$ cat config.mk
export PLATFORM = ihp-sg13g2
export DESIGN_NAME = hazard_ctrl
export DESIGN_NICKNAME = d
export VERILOG_FILES = /design/src/rtl/hazard_ctrl.sv
export SDC_FILE = /design/constraint.sdc
export NUM_CORES = 1
export LEC_CHECK = 0
export BUFFER_PORTS_ARGS = -buffer_cell sg13g2_buf_4
export CORE_MARGIN = 20
export CORE_UTILIZATION = 35
export DETAILED_ROUTE_END_ITERATION = 10
export PLACE_DENSITY = 0.56
export SETUP_SLACK_MARGIN = 0.3
export SLEW_MARGIN = 20
export SYNTH_ARGS = -nofsm -noshare
export SYNTH_HDL_FRONTEND = slang
export SYNTH_SLANG_ARGS = --single-unit
$ cat constraint.sdc
create_clock -name clk -period 4.2 [get_ports clk]
set_input_delay 0.84 -clock clk [delete_from_list [all_inputs] [get_ports clk]]
set_output_delay 0.84 -clock clk [all_outputs]
set_load 0.1 [all_outputs]
$ cat src/rtl/hazard_ctrl.sv
// Hazard/stall controller for a 5-stage RV32 pipeline: forwarding, load-use/RAW stalls, memory wait/timeout, perf counters.
// Latency: stall/flush/forward combinational; FSM, mem_err and counters registered (1 cycle).
// Backpressure: a not-ready data memory freezes every stage until ready or timeout abort.
module hazard_ctrl #(
  parameter int REG_ADDR_W  = 5,
  parameter int FWD_EN      = 1,
  parameter int MEM_TIMEOUT = 16,
  parameter int CNT_W       = 32
) (
  input  logic                  clk,
  input  logic                  rst,
  input  logic [REG_ADDR_W-1:0] rs1_d_i,
  input  logic [REG_ADDR_W-1:0] rs2_d_i,
  input  logic [REG_ADDR_W-1:0] rs1_e_i,
  input  logic [REG_ADDR_W-1:0] rs2_e_i,
  input  logic [REG_ADDR_W-1:0] rd_e_i,
  input  logic [REG_ADDR_W-1:0] rd_m_i,
  input  logic [REG_ADDR_W-1:0] rd_w_i,
  input  logic                  reg_write_e_i,
  input  logic                  reg_write_m_i,
  input  logic                  reg_write_w_i,
  input  logic                  result_src_e_i,
  input  logic                  pc_src_e_i,
  input  logic                  mem_req_m_i,
  input  logic                  mem_ready_m_i,
  input  logic                  cnt_clr_i,
  output logic                  stall_f_o,
  output logic                  stall_d_o,
  output logic                  stall_e_o,
  output logic                  stall_m_o,
  output logic                  stall_w_o,
  output logic                  flush_d_o,
  output logic                  flush_e_o,
  output logic                  flush_w_o,
  output logic [1:0]            forward_ae_o,
  output logic [1:0]            forward_be_o,
  output logic                  mem_err_o,
  output logic [CNT_W-1:0]      cnt_cycles_o,
  output logic [CNT_W-1:0]      cnt_stalls_o,
  output logic [CNT_W-1:0]      cnt_flushes_o
);

  localparam int WC_W = (MEM_TIMEOUT < 2) ? 2 : $clog2(MEM_TIMEOUT + 1);

  typedef enum logic [1:0] {RUN, MEM_WAIT, MEM_ERR} state_e;

  state_e            state_q, state_d;
  logic [WC_W-1:0]   wait_q, wait_d;
  logic              mem_err_q;
  logic [CNT_W-1:0]  cyc_q, stl_q, fls_q;

  logic       lw_stall, raw_stall, d_stall, timeout_hit, mem_stall;
  logic       stall_fd, flush_d, flush_e;
  logic [1:0] fwd_a, fwd_b;

  function automatic logic hit(input logic [REG_ADDR_W-1:0] x,
                               input logic [REG_ADDR_W-1:0] rd,
                               input logic                  we);
    return we && (rd != '0) && (rd == x);
  endfunction

  always_comb begin
    fwd_a = 2'b00;
    fwd_b = 2'b00;
    if (FWD_EN != 0) begin
      if (hit(rs1_e_i, rd_m_i, reg_write_m_i))      fwd_a = 2'b10;
      else if (hit(rs1_e_i, rd_w_i, reg_write_w_i)) fwd_a = 2'b01;
      if (hit(rs2_e_i, rd_m_i, reg_write_m_i))      fwd_b = 2'b10;
      else if (hit(rs2_e_i, rd_w_i, reg_write_w_i)) fwd_b = 2'b01;
    end
  end

  assign lw_stall  = (FWD_EN != 0) && result_src_e_i && (rd_e_i != '0) &&
                     ((rd_e_i == rs1_d_i) || (rd_e_i == rs2_d_i));
  // W is not checked: the regfile writes in the first half-cycle.
  assign raw_stall = (FWD_EN == 0) &&
                     (hit(rs1_d_i, rd_e_i, reg_write_e_i) || hit(rs2_d_i, rd_e_i, reg_write_e_i) ||
                      hit(rs1_d_i, rd_m_i, reg_write_m_i) || hit(rs2_d_i, rd_m_i, reg_write_m_i));
  assign d_stall   = lw_stall || raw_stall;

  // The cycle that reaches the timeout releases the pipeline instead of stalling again.
  assign timeout_hit = (MEM_TIMEOUT != 0) && (state_q == MEM_WAIT) &&
                       (wait_q == WC_W'(MEM_TIMEOUT)) && !mem_ready_m_i;
  assign mem_stall   = mem_req_m_i && !mem_ready_m_i && (state_q != MEM_ERR) && !timeout_hit;

  assign stall_fd = mem_stall || d_stall;
  assign flush_d  = !mem_stall && pc_src_e_i;
  assign flush_e  = !mem_stall && (d_stall || pc_src_e_i);

  assign stall_f_o     = !rst && stall_fd;
  assign stall_d_o     = !rst && stall_fd;
  assign stall_e_o     = !rst && mem_stall;
  assign stall_m_o     = !rst && mem_stall;
  assign stall_w_o     = !rst && mem_stall;
  assign flush_d_o     = !rst && flush_d;
  assign flush_e_o     = !rst && flush_e;
  assign flush_w_o     = !rst && (state_q == MEM_ERR);
  assign forward_ae_o  = rst ? 2'b00 : fwd_a;
  assign forward_be_o  = rst ? 2'b00 : fwd_b;
  assign mem_err_o     = mem_err_q;
  assign cnt_cycles_o  = cyc_q;
  assign cnt_stalls_o  = stl_q;
  assign cnt_flushes_o = fls_q;

  always_comb begin
    state_d = state_q;
    wait_d  = wait_q;
    unique case (state_q)
      RUN: begin
        if (mem_req_m_i && !mem_ready_m_i) begin
          state_d = MEM_WAIT;
          wait_d  = WC_W'(1);
        end
      end
      MEM_WAIT: begin
        if (mem_ready_m_i) begin
          state_d = RUN;
          wait_d  = '0;
        end else if (timeout_hit) begin
          state_d = MEM_ERR;
          wait_d  = '0;
        end else if (wait_q != '1) begin
          wait_d  = wait_q + WC_W'(1);
        end
      end
      MEM_ERR: state_d = RUN;
      default: begin
        state_d = RUN;
        wait_d  = '0;
      end
    endcase
  end

  always_ff @(posedge clk or posedge rst) begin
    if (rst) begin
      state_q   <= RUN;
      wait_q    <= '0;
      mem_err_q <= 1'b0;
    end else begin
      state_q   <= state_d;
      wait_q    <= wait_d;
      mem_err_q <= (state_d == MEM_ERR);
    end
  end

  always_ff @(posedge clk or posedge rst) begin
    if (rst) begin
      cyc_q <= '0;
      stl_q <= '0;
      fls_q <= '0;
    end else if (cnt_clr_i) begin
      cyc_q <= '0;
      stl_q <= '0;
      fls_q <= '0;
    end else begin
      if (cyc_q != '1)              cyc_q <= cyc_q + CNT_W'(1);
      if (stall_fd && stl_q != '1)  stl_q <= stl_q + CNT_W'(1);
      if (flush_d && fls_q != '1)   fls_q <= fls_q + CNT_W'(1);
    end
  end

endmodule

==> results.cfg, run 1 <==
[run_status]
status = complete, but fails checks
violations = fanout limit

[route]
drtAntennaViolNets = 0
wl_metal4_um = 166
wirelength_um = 23500
via_count = 5121
drt_first_pass_iters = 4
dr_wl_metal3_um = 10200
routed_via_density = 5.90
drc = 0
wl_metal2_um = 13100
wl_per_cell_um = 27.1
drtIter0Drc = 191

[clock_tree]
cts-root-buf = buf_8
clock_sinks = 103
ctsResizeCount = 0
cts_buffers = 17
ctsHoldBuffers = 0
clk_pin_slew_worst_paths_ns = 0.03
clockBufferDepth = 2
worstSkewPairLatency_ns = 0.30
post-cts-setup-buffer-count = 0
htree_num_levels = 4
cts_tree = built

[yosys]
yosysUniqueCellTypes = 34
synth_largest_area_cell = dfrbpq_1
yosysSeqAreaShare = 0.459
ys_seq_elements = 103
synthCells = 679
synth_top_area_frac = 0.459
yosys_warnings = 1
syn-num-nets = 724
syn-mean-instance-area_um2 = 16.2
yosys_most_used_dff = dfrbpq_1
synth_area_leaders = dfrbpq_1 46%, nor2_1 6.2%, mux2_1 4.9%
netlist_area_mm2 = 0.0110

[critical_path]
required_ns = 3.36
crit_chain = buf_4, xor2_1, nor3_1, a22oi_1, o21ai_1, and2_1, buf_4
arrival_ns = 1.83
crit_fanout = 3
critPathMaxStageDelay_ns = 0.21
cp-end-kind = output port
worstSetupPathType = in -> out
startpoint_type = input port
crit_top_cell = buf_4
crit_slowest_cell = o21ai_1

[pwr]
peakVddDrop_mv = 2.48
p_leak_uw = 1.13
power_uw = 2380
p_per_area_mw_per_mm2 = 170

[layout]
final_layout_size_suffix_gt1_frac = 0.214
final_nets = 906
antenna-diode-count = 0
final_cells = 868
area_growth_pct = 27.2

[timing]
fmax_mhz = 375
slew_violations = 0
rsz0062_at_grt = false
max_slew_margin = 0.809
tightest_slew_ns = 0.478
hold_viol = 0
finalCritPeriodShare = 0.635
tns_ns = 0
holdWs_ns = 0.302
drv_fanout = 1
setup_viol_count_final = 0
clock-skew-final_ns = 0.00542
period_minus_slack_ns = 2.67

[die]
start_util = 0.358
num_rows = 46
core-area_mm2 = 0.0307
ios = 154
die_w_um = 217
die-area_mm2 = 0.0472
die_h_um = 217
tap_cells = 0

[worst_hold_path]
min_path_type = reg -> reg

[placed_design]
io_buffers = 152
placedCellCount = 842
globalplace.congestion = 0.580
hpwl_um = 18900

[grt]
track_usage = 0.0671
antenna_found_initial = 0
first_global_vias = 5375
grt_pass1_wl_um = 37200
grt_max_degree = 17
overflow = 0

[flow_run]
cap_violations = 0
-- cell type report --
type / count / area [um2]
clock buffer: 17 / 749
fill: 1824 / 16700
inverter: 32 / 176
timing repair buffer: 206 / 2600
multi-input combinational: 501 / 5370
sequential: 103 / 5050
clock inverter: 9 / 49.0
-- stage by stage --
step            util  setup slack (ns)  cell area [um2]
6_report       0.455              1.53            14000
5_1_grt        0.455              1.37            14000
4_1_cts        0.455              1.48            14000
3_5_place_dp   0.429              1.48            13200
3_3_place_gp   0.429              1.46            13200
2_1_floorplan      -             0.608            11000
-- critical path, delay by kind of cell --
kind / cells / cell delay (ns)
AO/OA/AOI/OAI: 2 / 0.32
XOR/XNOR: 1 / 0.10
buffers and inverters: 2 / 0.26
AND/OR/NAND/NOR: 2 / 0.30
-- registers in the layout, indices dropped and copies added (netlist names) --
register and count:
cnt_cycles_o 32, cnt_flushes_o 32, wait_q 5, mem_err_o 1, cnt_stalls_o 32, state_q 1
-- power breakdown --
group,internal [uW],switching (uW)
registers,1340,12.7
logic,58.1,95.6
clock network,577,292
total,1980,401
-- logic make-up after synthesis --
logic type	share of synthesized area
AO/OA/AOI/OAI	0.0521
XOR/XNOR	0.0898
buffers and inverters	0.0553
flip-flops	0.459
multiplexers	0.0495
AND/OR/NAND/NOR	0.295
-- final timing paths --
kind | from | slack, ns | to | cells after the start
setup reg to reg | cnt_flushes_o[2] | 2.25 | cnt_flushes_o[28] | 7
max in group asynchronous | rst | 2.01 | cnt_cycles_o[24] | 8
min in group asynchronous | rst | 0.99 | cnt_flushes_o[20] | 3
hold / removal | cnt_stalls_o[31] | 0.30 | cnt_stalls_o[31] | 2
hold reg to reg | cnt_stalls_o[31] | 0.30 | cnt_stalls_o[31] | 2
setup / recovery | rd_e_i[0] | 1.53 | stall_f_o | 7
-- layout by cell type, fill, tap and decap left out, drive strengths merged, types with 9 or more instances in the layout --
| master | synthesis | routed |
|---|---|---|
| and2 | 23 | 23 |
| nand2 | 24 | 24 |
| nor3 | 33 | 33 |
| a21oi | 26 | 26 |
| nor2 | 96 | 96 |
| dfrbpq | 103 | 103 |
| inv | 32 | 41 |
| and4 | 15 | 15 |
| nand2b | 9 | 9 |
| nor4 | 23 | 23 |
| o21ai | 13 | 13 |
| xor2 | 33 | 33 |
| a21o | 10 | 10 |
| nor2b | 30 | 30 |
| nand3 | 52 | 52 |
| xnor2 | 35 | 35 |
| buf | 43 | 223 |
| nand4 | 23 | 23 |
| mux2 | 30 | 30 |
-- synthesized netlist by cell type (all sizes together) (15+ instances only) --
cell type / number
a21oi: 26
and2: 23
and4: 15
buf: 43
dfrbpq: 103
inv: 32
mux2: 30
nand2: 24
nand3: 52
nand4: 23
nor2: 96
nor2b: 30
nor3: 33
nor4: 23
xnor2: 35
xor2: 33
-- routing by layer --
layer	global-route usage	up-vias	share of wire
Metal1	-	2780	-
Metal2	0.171	2298	0.56
Metal3	0.105	43	0.44
Metal4	0.000280	0	0.0071
Metal5	0	-	0
(Power assumes the default switching activity.)
==> run 2: changes to the inputs <==
==> constraint.sdc (replaced) <==
create_clock -name clk -period 2.54 [get_ports clk]
set_input_delay 0.508 -clock clk [delete_from_list [all_inputs] [get_ports clk]]
set_output_delay 0.508 -clock clk [all_outputs]
set_load 0.1 [all_outputs]
==> results.cfg, run 2 (synthesis gave the netlist of run 1 again) <==
[die]
tap_cells = 0
core-area_mm2 = 0.0307
die_w_um = 217
die-area_mm2 = 0.0472
start_util = 0.358
num_rows = 46
ios = 154
die_h_um = 217

[grt]
grt_pass1_wl_um = 37000
overflow = 0
grt_max_degree = 17
track_usage = 0.0677
first_global_vias = 5358
antenna_found_initial = 0

[clock_tree]
cts_buffers = 17
clockBufferDepth = 2
post-cts-setup-buffer-count = 0
clk_pin_slew_worst_paths_ns = 0.03
ctsHoldBuffers = 0
cts-root-buf = buf_8
htree_num_levels = 4
cts_tree = built
ctsResizeCount = 0
clock_sinks = 103
worstSkewPairLatency_ns = 0.30

[route]
drt_first_pass_iters = 4
via_count = 5221
drtAntennaViolNets = 0
wl_metal4_um = 289
drc = 0
wl_per_cell_um = 27.6
dr_wl_metal3_um = 10300
routed_via_density = 6.00
drtIter0Drc = 200
wl_metal2_um = 13500
wirelength_um = 24000

[timing]
rsz0062_at_grt = false
fmax_mhz = 511
hold_viol = 0
setup_viol_count_final = 0
slew_violations = 0
period_minus_slack_ns = 1.96
drv_fanout = 1
finalCritPeriodShare = 0.770
holdWs_ns = 0.310
clock-skew-final_ns = 0.00992
tns_ns = 0
tightest_slew_ns = 0.474
max_slew_margin = 0.811

[critical_path]
crit_fanout = 3
startpoint_type = input port
cp-end-kind = output port
worstSetupPathType = in -> out
arrival_ns = 1.45
required_ns = 2.03

[layout]
layout_commonest_cell = buf_4
fillCellCount = 1839
final_cell_mix = 152 x buf_4, 103 x dfrbpq_1, 93 x nor2_1
final_layout_size_suffix_gt1_frac = 0.217
final_nets = 908
antenna-diode-count = 0
area_growth_pct = 27.6
final_cells = 870

[pwr]
p_leak_uw = 1.13
peakVddDrop_mv = 4.68
p_per_area_mw_per_mm2 = 282

[placed_design]
placedCellCount = 844
io_buffers = 152
hpwl_um = 19400
globalplace.congestion = 0.571

[run_status]
violations = fanout limit
status = complete, but fails checks

[flow_run]
cap_violations = 0

[worst_hold_path]
min_path_type = reg -> reg
run 2: changes by cell type in the layout (fill, tap and decap cells not counted), sizes merged:
cell / before / now
buf: 223 / 225
run 2: worst paths after layout:
kind / slack (ns) / startpoint / cells past startpoint / to
setup / recovery: 0.58 / rd_e_i[4] / 7 / stall_d_o
hold / removal: 0.31 / cnt_stalls_o[31] / 2 / cnt_stalls_o[31]
setup reg to reg: 0.63 / cnt_flushes_o[2] / 7 / cnt_flushes_o[18]
hold reg to reg: 0.31 / cnt_stalls_o[31] / 2 / cnt_stalls_o[31]
max in group asynchronous: 1.14 / rst / 6 / cnt_stalls_o[19]
min in group asynchronous: 0.44 / rst / 2 / wait_q[3]
run 2: worst max-delay path, stage by stage:
cell and delay, ns:
buf_4 0.07, xor2_1 0.10, nor3_1 0.11, a22oi_1 0.12, o21ai_1 0.19, and2_2 0.18, buf_4 0.18
run 2: area by class of cell:
cell class / count / area, um2 / area share
Multi-Input combinational cell: 501 / 5370 / 0.383
Sequential cell: 103 / 5050 / 0.360
Timing Repair Buffer: 208 / 2610 / 0.186
Clock buffer: 17 / 749 / 0.0534
Clock inverter: 9 / 49.0 / 0.00349
Inverter: 32 / 203 / 0.0145
run 2: metal layers:
layer,up-vias,GRT usage,share of wire
Metal5,-,0,0
Metal1,2787,-,-
Metal2,2374,0.177,0.56
Metal3,60,0.102,0.43
Metal4,0,0.000280,0.012
run 2: where the power goes:
group | internal, uW | switching [uW]
sequential | 2220 | 21.4
combinational | 97.7 | 161
clock | 954 | 499
run 2: stage by stage:
stage	setup slack (ns)	utilization	area, um2	total power (uW)
floorplan	0.310	-	11100	2420
global placement	0.420	0.431	13200	2520
detailed placement	0.367	0.431	13200	2520
CTS	0.531	0.457	14000	3990
global route	0.452	0.457	14000	4070
finish	0.585	0.457	14000	3950
==> run 3: changes to the inputs <==
--- a/config.mk
+++ b/config.mk
@@ -5,11 +5,12 @@
 export SDC_FILE = /design/constraint.sdc
 export NUM_CORES = 1
 export LEC_CHECK = 0
+export ABC_AREA = 1
 export BUFFER_PORTS_ARGS = -buffer_cell sg13g2_buf_4
 export CORE_MARGIN = 20
 export CORE_UTILIZATION = 35
 export DETAILED_ROUTE_END_ITERATION = 10
-export PLACE_DENSITY = 0.56
+export PLACE_DENSITY = 0.58
 export SETUP_SLACK_MARGIN = 0.3
 export SLEW_MARGIN = 20
 export SYNTH_ARGS = -nofsm -noshare
==> constraint.sdc (replaced) <==
create_clock -name clk -period 1.6 [get_ports clk]
set_input_delay 0.32 -clock clk [delete_from_list [all_inputs] [get_ports clk]]
set_output_delay 0.32 -clock clk [all_outputs]
set_load 0.1 [all_outputs]
==> results.cfg, run 3 <==
[run_status]
status = complete, but fails checks
violations = fanout limit, setup timing

[critical_path]
crit_fanout = 2
crit_family = buffers and inverters
worstSetupPathType = reg -> reg
critPathBufInv = 31
required_ns = 1.78
crit_top_cell = buf_1
crit_slowest_cell = dfrbpq_2
critPathMaxStageDelay_ns = 0.19
startpoint_type = flop
arrival_ns = 2.84
cp-end-kind = flop

[layout]
finalInstanceArea_mm2 = 0.0180
layout_commonest_cell = buf_1
final_nets = 1334
final_layout_size_suffix_gt1_frac = 0.316
antenna-diode-count = 0
fillCellCount = 1637
final_cell_mix = 314 x buf_1, 136 x buf_4, 95 x inv_1
area_growth_pct = 66.2

[placed_design]
hpwl_um = 22000
globalplace.congestion = 0.563
io_buffers = 152
placed_cell_area_mm2 = 0.0150

[grt]
overflow = 0
first_global_vias = 7107
antenna_found_initial = 0
grt_max_degree = 17
grt_pass1_wl_um = 46200
track_usage = 0.0859

[die]
die-area_mm2 = 0.0466
start_util = 0.363
die_w_um = 216
ios = 154
num_rows = 45
core-area_mm2 = 0.0298
tap_cells = 0
die_h_um = 216

[yosys]
synth_top_area_frac = 0.466
synth_area_leaders = dfrbpq_1 47%, nand2_1 9.2%, nand3_1 6.3%
yosysSeqAreaShare = 0.466
ys_seq_elements = 103
synth_common_cells = 137 x nand2_1, 103 x dfrbpq_1, 102 x inv_1
yosysUniqueCellTypes = 29
yosys_most_used_dff = dfrbpq_1
syn-mean-instance-area_um2 = 14.0
yosys_warnings = 1
synth.most_common_cell = nand2_1
synthCells = 772
synth_largest_area_cell = dfrbpq_1
syn-num-nets = 817
netlist_area_mm2 = 0.0108

[timing]
period_minus_slack_ns = 2.66
clock-skew-final_ns = 0.0129
fmax_mhz = 376
slew_violations = 0
drv_fanout = 1
setup_ws_ns = -1.06
rsz0062_at_grt = true
hold_viol = 0
tightest_slew_ns = 0.257
max_slew_margin = 0.897
setup_viol_count_final = 107
finalCritPeriodShare = 1.66
holdWs_ns = 0.191

[worst_hold_path]
min_path_type = in -> reg

[clock_tree]
clock_sinks = 103
worstSkewPairLatency_ns = 0.31
clockBufferDepth = 2
cts-root-buf = buf_8
clk_pin_slew_worst_paths_ns = 0.03
cts_tree = built
ctsHoldBuffers = 0
htree_num_levels = 4
cts_buffers = 17

[flow_run]
cap_violations = 0

[pwr]
peakVddDrop_mv = 21.5
p_leak_uw = 0.879
p_per_area_mw_per_mm2 = 363

[route]
wirelength_um = 30100
routed_via_density = 5.38
wl_metal2_um = 16300
drtAntennaViolNets = 0
wl_per_cell_um = 23.1
wl_metal4_um = 866
drtIter0Drc = 326
dr_wl_metal3_um = 12900
drt_first_pass_iters = 4
via_count = 6996
drc = 0
-- run 3: cell types whose count changed in the layout (fill, tap and decap cells not counted), sizes merged, moves of 16 or more --
| cell | change |
|---|---|
| buf | +327 |
| inv | +70 |
| mux2 | -29 |
| nand2 | +117 |
| nand3 | +23 |
| nor2 | -34 |
| nor3 | +19 |
| o21ai | +16 |
| xnor2 | -19 |
-- run 3: cells by family after synthesis --
logic type,Yosys count,synth area share
multiplexers,1,0.00168
flip-flops,103,0.466
XOR/XNOR,34,0.0456
AND/OR/NAND/NOR,422,0.337
AO/OA/AOI/OAI,78,0.0699
buffers and inverters,134,0.0791
-- run 3: final cells by class --
cell class / count / area (um2) / share of cell area
Inverter: 102 / 626 / 0.0348
Clock buffer: 22 / 786 / 0.0437
Clock inverter: 9 / 49.0 / 0.00272
Multi-Input combinational cell: 535 / 5460 / 0.303
Timing Repair Buffer: 530 / 5970 / 0.332
Sequential cell: 103 / 5090 / 0.283
-- run 3: where the power goes --
part | total [uW] | switching, uW | internal (uW)
combinational | 627 | 343 | 284
clock | 2360 | 806 | 1550
sequential | 3540 | 15.1 | 3530
total | 6530 | 1160 | 5360
-- run 3: layer usage --
metal   part of all wire  GRT usage
Metal2              0.54      0.216
Metal3              0.43      0.136
Metal4             0.029   0.000670
Metal5                 0          0
-- run 3: path summary, 6_finish.rpt --
kind                                endpoint  slack, ns  depth (start not counted)         startpoint
setup / recovery             cnt_cycles_o[4]      -1.06                         36    cnt_cycles_o[1]
hold / removal             cnt_flushes_o[31]       0.19                          2          cnt_clr_i
setup reg to reg             cnt_cycles_o[4]      -1.06                         36    cnt_cycles_o[1]
hold reg to reg            cnt_flushes_o[28]       0.32                          2  cnt_flushes_o[28]
max in group asynchronous    cnt_stalls_o[7]       0.61                          5                rst
min in group asynchronous         state_q[0]       0.27                          2                rst
-- run 3: metrics by stage --
step                      std cells  utilization  power, uW  setup WS [ns]  TNS [ns]
final                          1301        0.604       6530          -1.06    -81.16
after CTS                      1271        0.582       6540         -0.932    -76.34
after floorplan                 772            -       3860          -1.47   -111.70
after global placement         1136        0.502       4060         -0.974    -72.82
after detailed placement       1136        0.502       4070          -1.05    -78.53
after global routing           1301        0.604       6720          -1.25   -103.13
-- run 3: what timing repair did --
action | CTS | global route
resized for setup | 106 | 73
setup buffers | 104 | 30
endpoints found under the setup margin | 107 | 114
pin swaps | 54 | 36
